### config.mk
export PLATFORM = ihp-sg13g2
export DESIGN_NAME = serial_sub_flat
export DESIGN_NICKNAME = d
export VERILOG_FILES = /design/src/rtl/serial_sub_if.sv /design/src/rtl/serial_sub.sv /design/src/flat_wrapper.sv
export SDC_FILE = /design/constraint.sdc
export NUM_CORES = 1
export LEC_CHECK = 0
export ABC_AREA = 1
export BUFFER_PORTS_ARGS = -buffer_cell sg13g2_buf_1
export CAP_MARGIN = 20
export CORE_UTILIZATION = 50
export DETAILED_ROUTE_END_ITERATION = 8
export GPL_TIMING_DRIVEN = 0
export PLACE_DENSITY = 0.74
export SETUP_SLACK_MARGIN = 0.5
export SYNTH_ARGS = -nofsm -noshare
export SYNTH_HDL_FRONTEND = slang
export SYNTH_SLANG_ARGS = --single-unit
### constraint.sdc
create_clock -name clk -period 1.7 [get_ports clk]
set_input_delay 0.085 -clock clk [delete_from_list [all_inputs] [get_ports clk]]
set_output_delay 0.085 -clock clk [all_outputs]
set_load 0.05 [all_outputs]
### src/rtl/serial_sub_if.sv
// Handshake/data bundle for the bit-serial subtractor.
// The requester drives start/operands; the subtractor returns status and result.
interface serial_sub_if #(
  parameter int WIDTH = 8
);
  logic             start;
  logic [WIDTH-1:0] a;
  logic [WIDTH-1:0] b;
  logic             bin;
  logic             busy;
  logic             done;
  logic [WIDTH-1:0] diff;
  logic             bout;

  modport master (output start, a, b, bin, input busy, done, diff, bout);
  modport slave  (input start, a, b, bin, output busy, done, diff, bout);
endinterface

### src/rtl/serial_sub.sv
// Bit-serial subtractor: one full-subtractor cell reused over WIDTH cycles,
// LSB first, with a registered borrow. diff/bout only update on the done edge.
module serial_sub #(
  parameter int WIDTH = 8
) (
  input  logic        clk,
  input  logic        rst_n,
  serial_sub_if.slave bus
);
  localparam int CW = (WIDTH > 1) ? $clog2(WIDTH) : 1;

  typedef enum logic [1:0] {IDLE, SHIFT, DONE} state_t;

  state_t           state;
  logic [WIDTH-1:0] sa, sb;
  logic [WIDTH-2:0] acc;      // partial difference bits, filled from the MSB end
  logic             br;
  logic [CW-1:0]    cnt;
  logic             busy_q, done_q, bout_q;
  logic [WIDTH-1:0] diff_q;

  logic             d, br_next;
  logic [WIDTH-1:0] nxt;

  // Full-subtractor cell on the current LSBs, plus the shifted partial result.
  always_comb begin
    d       = sa[0] ^ sb[0] ^ br;
    br_next = (~sa[0] & sb[0]) | (~(sa[0] ^ sb[0]) & br);
    nxt     = {d, acc};
  end

  // Control FSM with operand, borrow and result registers.
  always_ff @(posedge clk or negedge rst_n) begin
    if (!rst_n) begin
      state  <= IDLE;
      sa     <= '0;
      sb     <= '0;
      acc    <= '0;
      br     <= 1'b0;
      cnt    <= '0;
      busy_q <= 1'b0;
      done_q <= 1'b0;
      diff_q <= '0;
      bout_q <= 1'b0;
    end else begin
      case (state)
        IDLE, DONE: begin
          done_q <= 1'b0;
          if (bus.start) begin
            sa     <= bus.a;
            sb     <= bus.b;
            br     <= bus.bin;
            cnt    <= '0;
            busy_q <= 1'b1;
            state  <= SHIFT;
          end else begin
            state  <= IDLE;
          end
        end
        SHIFT: begin
          acc <= nxt[WIDTH-1:1];
          sa  <= sa >> 1;
          sb  <= sb >> 1;
          br  <= br_next;
          cnt <= cnt + 1'b1;
          // Last bit: the full result is {d, acc}; publish it with the borrow.
          if (cnt == CW'(WIDTH - 1)) begin
            state  <= DONE;
            busy_q <= 1'b0;
            done_q <= 1'b1;
            diff_q <= nxt;
            bout_q <= br_next;
          end
        end
        default: state <= IDLE;
      endcase
    end
  end

  assign bus.busy = busy_q;
  assign bus.done = done_q;
  assign bus.diff = diff_q;
  assign bus.bout = bout_q;
endmodule

### src/flat_wrapper.sv
// flat-port wrapper written by rule: the top's interface ports become plain ports
module serial_sub_flat 
#(
  parameter int WIDTH = 8
)
  (clk, rst_n, bus_start, bus_a, bus_b, bus_bin, bus_busy, bus_done, bus_diff, bus_bout);
  serial_sub_if #(.WIDTH(WIDTH)) bus_i ();
  input  logic clk;
  input  logic rst_n;
  input wire logic [$bits(bus_i.start)-1:0] bus_start;
  input wire logic [$bits(bus_i.a)-1:0] bus_a;
  input wire logic [$bits(bus_i.b)-1:0] bus_b;
  input wire logic [$bits(bus_i.bin)-1:0] bus_bin;
  output wire logic [$bits(bus_i.busy)-1:0] bus_busy;
  output wire logic [$bits(bus_i.done)-1:0] bus_done;
  output wire logic [$bits(bus_i.diff)-1:0] bus_diff;
  output wire logic [$bits(bus_i.bout)-1:0] bus_bout;
  assign bus_i.start = bus_start;
  assign bus_i.a = bus_a;
  assign bus_i.b = bus_b;
  assign bus_i.bin = bus_bin;
  assign bus_busy = bus_i.busy;
  assign bus_done = bus_i.done;
  assign bus_diff = bus_i.diff;
  assign bus_bout = bus_i.bout;
  serial_sub #(.WIDTH(WIDTH)) u_core (.clk(clk), .rst_n(rst_n), .bus(bus_i));
endmodule
==> results of run 1 <==
## cell usage after synthesis (all sizes together)
cell type | instances | area (µm²)
a21oi | 9 | 81.6
o21ai | 26 | 236
nand2 | 44 | 327
nor2b | 1 | 9.07
nor2 | 12 | 94.3
nand3 | 17 | 154
dfrbpq | 40 | 1960
a22oi | 1 | 10.8
nand2b | 15 | 136
a21o | 1 | 12.7
buf | 9 | 132
inv | 30 | 167
## placed cells by master (no fill, tap or decap), types with 3 or more instances in the layout
| master | instances |
|---|---|
| a21oi_1 | 9 |
| buf_1 | 49 |
| buf_4 | 11 |
| buf_8 | 3 |
| dfrbpq_1 | 40 |
| inv_1 | 28 |
| nand2_1 | 42 |
| nand2b_1 | 15 |
| nand3_1 | 17 |
| nor2_1 | 9 |
| nor2_2 | 3 |
| o21ai_1 | 26 |
## layer usage
| metal | part of all wire | up-vias | global-route usage | wire length, µm |
|---|---|---|---|---|
| Metal3 | 0.41 | 17 | 0.0899 | 2260 |
| Metal4 | 0.014 | 0 | 0 | 79 |
| Metal2 | 0.58 | 630 | 0.162 | 3180 |
| Metal1 | - | 793 | - | - |
| Metal5 | 0 | - | 0 | 0 |
## logic make-up after synthesis
group,share of synthesized area
flip-flops,0.590
buffers and inverters,0.0902
AND/OR/NAND/NOR,0.217
AO/OA/AOI/OAI,0.103
## power groups by stage
stage / combinational, mW / sequential (mW) / clock, mW
6_report: 1.28 / 2.01 / 0.394
5_1_grt: 1.45 / 2.04 / 0.435
4_1_cts: 1.29 / 2.01 / 0.402
3_5_place_dp: 1.27 / 2.03 / 0
3_3_place_gp: 1.20 / 2.02 / 0
2_1_floorplan: 0.763 / 2.20 / 0
## state kept, by name (all words and copies together), names as in the netlist
register	cells
u_core.bus.done	1
u_core.bus.busy	1
u_core.bus.diff	8
u_core.acc	7
u_core.br	1
u_core.sb	8
u_core.state	2
u_core.bus.bout	1
u_core.sa	8
u_core.cnt	3
## final cells by class
| cell class | instances | share of cell area |
|---|---|---|
| sequential | 40 | 0.516 |
| multi-input combinational | 126 | 0.281 |
| timing repair buffer | 47 | 0.0899 |
| inverter | 30 | 0.0440 |
| buffer | 9 | 0.0349 |
| clock buffer | 9 | 0.0344 |
## critical path: cells and delay by family (launching register included)
family | cells | cell delay, ns
and+or+nand+nor | 2 | 0.34
buffers and inverters | 2 | 0.27
DFF | 1 | 0.22
AOI/OAI and AO/OA | 1 | 0.11
## worst min-delay path by stage
| stage | from | endpoint | slack, ns | cells past startpoint |
|---|---|---|---|---|
| finish | bus_b[7] | u_core.sb[7]$_DFFE_PN0P_ | 0.03 | 3 |
| global route | bus_b[7] | u_core.sb[7]$_DFFE_PN0P_ | 0.02 | 3 |
| CTS | bus_b[7] | u_core.sb[7]$_DFFE_PN0P_ | 0.02 | 3 |
| detailed placement | bus_b[7] | u_core.sb[7]$_DFFE_PN0P_ | 0.26 | 3 |
| global placement | bus_a[7] | u_core.sa[7]$_DFFE_PN0P_ | 0.25 | 3 |
| floorplan | rst_n | u_core.acc[0]$_DFFE_PN0P_ | 0.18 | 0 |
## timing repair
action | in CTS | in global routing
setup buffers | 0 | 2
hold buffers | 0 | 0
setup endpoints to repair | 0 | 18
resized for setup | 0 | 1
==> metrics, run 1 <==
status=completed; Static Leak=181 nW; Worst Setup Start Kind=flop; n_taps=0; max-fanout violation count=0; Num CTS Buffers=9; clock network power share=0.107; Clk Latency, worst-skew pair=0.22 ns; final WL=5.51 mm; antenna viol nets, final=0; die area=13600 µm²; Setup CP Type=reg2reg; Final Util=0.589; CP Cell Sequence=nand3_1 -> nor2_2 -> buf_8 -> buf_1 -> a21oi_1; setup TNS=0 ns; H-tree Lvls=3; Reg2Reg Depth=5; Clock transition at path regs=0.04 ns; first drt pass iteration count=4; antenna violations before repair=0; non-filler cells, final=261; post-synthesis cell type count=18; post-layout minimum cycle time=1.07 ns; vias post-DR=1440; worst min path class=in2reg; Sw Share=0.310; area occupied by multi-input gates=1070 µm²; reg-to-reg endpoint=u_core.bus.diff[4]$_DFFE_PN0P_; hpwl dp=4.27 mm; RSZ-0062 raised after global routing=no; placement-stage cell area=3650 µm²; final worst-path cycle share=0.627; Logic pwr share=0.347; grt total ovfl=0; Mapped Cells=205; Filler cells=378; Max Cap Viol=0; DP Cell Count=250; Arr. time, crit path=1.16 ns; critical path launch point=u_core.cnt[0]$_DFFE_PN0P_; CP max FO=8; critical path's largest stage delay=0.22 ns; I/O Pins=31; PwrDens=970 nW/µm²; Seq/Total Area, Yosys=0.590; FF+latch count, synth=40; Mapped Avg Cell Area=16.2 µm²; gp weighted congestion=0.458; initial core utilization=0.516; Detailed Route Iter0 Violations=62; Pint=2.54 mW; CTS tree=built; routed len/inst=21.1 µm; register area=1960 µm²; first-pass GRT wire length=9.20 mm; Die X=116 µm; Core ar.=6440 µm²; Sw Pwr=1.14 mW; pin count of the biggest net entering global routing=9; syn_nets=225; Slew headroom=0.906; Antenna diodes=0; Worst EP required=1.79 ns; final worst setup slack=0.635 ns; fin area=3800 µm²; area grow syn2layout=14.3%; DR vias/cell=5.52; Sink Count=40; Clock Root Buffer=buf_4; measured slew at the worst slew-check pin=0.237 ns; Clock Tree Buf Depth=2; Fmax achieved=939 MHz; Final Net Count=283; Worst VDD drop=5.44 mV; Hold Slack=0.0309 ns; cell with the largest stage delay on the worst path=dfrbpq_1; Cell Area, Synth=3320 µm²; Setup crit end kind=flop; DRC=0; Final Max Tran Viols=0; port bufs=30; row count=21; number of synthesis warnings=1; final setup violating endpoints=0; number of global-route vias before repair=1515; Total GRT Usage=0.0605; Worst Setup EP=u_core.bus.diff[4]$_DFFE_PN0P_; skew final=0.00428 ns; R2R setup slack=0.63 ns; Place WS=0.519 ns; Crit Reg-Reg Startpoint=u_core.cnt[0]$_DFFE_PN0P_; share of cells above drive strength 1=0.0881; Reg power frac=0.546; Design Power=3.68 mW; final hold violations=0; Die H=116 µm
Power figures use the tool's default switching activity.
==> inputs of run 2 (changes only) <==
==> constraint.sdc (replaced) <==
create_clock -name clk -period 1 [get_ports clk]
set_input_delay 0.05 -clock clk [delete_from_list [all_inputs] [get_ports clk]]
set_output_delay 0.05 -clock clk [all_outputs]
set_load 0.05 [all_outputs]
==> run 2 against run 1 <==
  * Routed wire length is 35% higher
  * Worst hold slack better by 0.013 ns
  * Total power is 120% higher
  * Final area is 26% higher
  * Utilization is 16 points higher
  * First-iteration DRC count is 82% higher
  * Critical endpoint is now u_core.sb[5]$_DFFE_PN0P_
  * Register-to-register slack worse by 0.55 ns
==> metrics, run 2 (synthesis gave the netlist of run 1 again) <==
status=completed; grt total ovfl=0; antenna violations before repair=0; commonest non-fill, non-tap cell in the layout=buf_1; WL Metal2=4.33 mm; Detailed Route Iter0 Violations=113; CP max FO=8; hpwl dp=4.32 mm; first-pass GRT wire length=11.6 mm; Clock transition at path regs=0.05 ns; H-tree Lvls=3; Core ar.=6440 µm²; reg-to-reg endpoint=u_core.sb[5]$_DFFE_PN0P_; Final Util=0.745; Num CTS Buffers=9; Antenna diodes=0; Design Power=8.25 mW; I/O Pins=31; Final Net Count=306; Arr. time, crit path=1.02 ns; row count=21; Die X=116 µm; max-fanout violation count=0; area grow syn2layout=44.4%; die area=13600 µm²; Die H=116 µm; Place WS=-0.191 ns; DR vias/cell=5.74; Max Cap Viol=0; Slew headroom=0.927; Final Max Tran Viols=0; final worst setup slack=0.0799 ns; measured slew at the worst slew-check pin=0.182 ns; critical path launch point=u_core.state[1]$_DFFE_PN0P_; pin count of the biggest net entering global routing=9; post-layout minimum cycle time=0.920 ns; routed len/inst=25.5 µm; final WL=7.42 mm; final hold violations=0; Total GRT Usage=0.0793; Fmax achieved=1090 MHz; worst min path class=in2reg; Setup crit end kind=flop; CTS tree=built; Static Leak=157 nW; R2R setup slack=0.08 ns; antenna viol nets, final=0; Crit Reg-Reg Startpoint=u_core.state[1]$_DFFE_PN0P_; RSZ-0062 raised after global routing=yes; final setup violating endpoints=0; skew final=0.00595 ns; Sink Count=40; DRC=0; initial core utilization=0.516; Clock Tree Buf Depth=2; Worst EP required=1.10 ns; fin area=4800 µm²; Clk Latency, worst-skew pair=0.23 ns; gp weighted congestion=0.458; commonest cells after routing, fill and taps aside=buf_1 (46), inv_1 (27), o21ai_1 (26), nand2_1 (26), dfrbpq_1 (25); final worst-path cycle share=0.920; Setup CP Type=reg2reg; port bufs=30; non-filler cells, final=291; Clock Root Buffer=buf_4; share of cells above drive strength 1=0.340; Worst Setup Start Kind=flop; DR WL Metal3=2.76 mm; Metal4 WL=309 µm; Top Metal Used=Metal5; Hold Slack=0.0434 ns; Reg2Reg Depth=6; n_taps=0; PwrDens=1720 nW/µm²; number of global-route vias before repair=1683; first drt pass iteration count=4; setup TNS=0 ns; vias post-DR=1670; Worst Setup EP=u_core.sb[5]$_DFFE_PN0P_; placement-stage cell area=3740 µm²; DP Cell Count=250; Worst VDD drop=9.92 mV
run 2: cell count changes in the layout (fill, tap and decap cells not counted), sizes merged:
cell         delta
dlygate4sd3     +2
buf            +28
run 2: per-layer routing:
metal | vias to the layer above | track usage
Metal5 | - | 0
Metal4 | 5 | 0
Metal3 | 67 | 0.101
Metal2 | 754 | 0.235
Metal1 | 844 | -
run 2: report_power, final:
group,internal [mW],switching (mW)
registers,3.27,0.280
logic,2.02,1.86
clock network,0.409,0.412
run 2: worst max-delay path, cell delays in order, from the launching register on:
cell and delay [ns]:
dfrbpq_2 0.20, nand2b_1 0.08, buf_8 0.09, nand2_2 0.11, buf_4 0.12, buf_8 0.08, o21ai_1 0.10
run 2: repair_timing:
action,CTS,global route
pin swaps,11,3
hold buffers,2,0
hold endpoints to repair,2,0
endpoints found under the setup margin,51,83
gates resized for setup,95,15
setup buffers,20,3
run 2: worst min-delay path by stage:
stage,start,endpoint,cells after the start
after detailed placement,bus_a[7],u_core.sa[7]$_DFFE_PN0P_,3
final,bus_bin,u_core.br$_DFFE_PN0P_,3
after global placement,bus_a[7],u_core.sa[7]$_DFFE_PN0P_,3
after global routing,bus_bin,u_core.br$_DFFE_PN0P_,3
after floorplan,rst_n,u_core.acc[0]$_DFFE_PN0P_,0
after CTS,bus_bin,u_core.br$_DFFE_PN0P_,3
run 2: final cells by class:
| cell class | instances | area, µm² |
|---|---|---|
| multi-input combinational | 126 | 1180 |
| fill | 241 | 1640 |
| buffer | 9 | 232 |
| inverter | 30 | 180 |
| clock buffer | 16 | 181 |
| sequential | 40 | 1990 |
| timing repair buffer | 70 | 1030 |
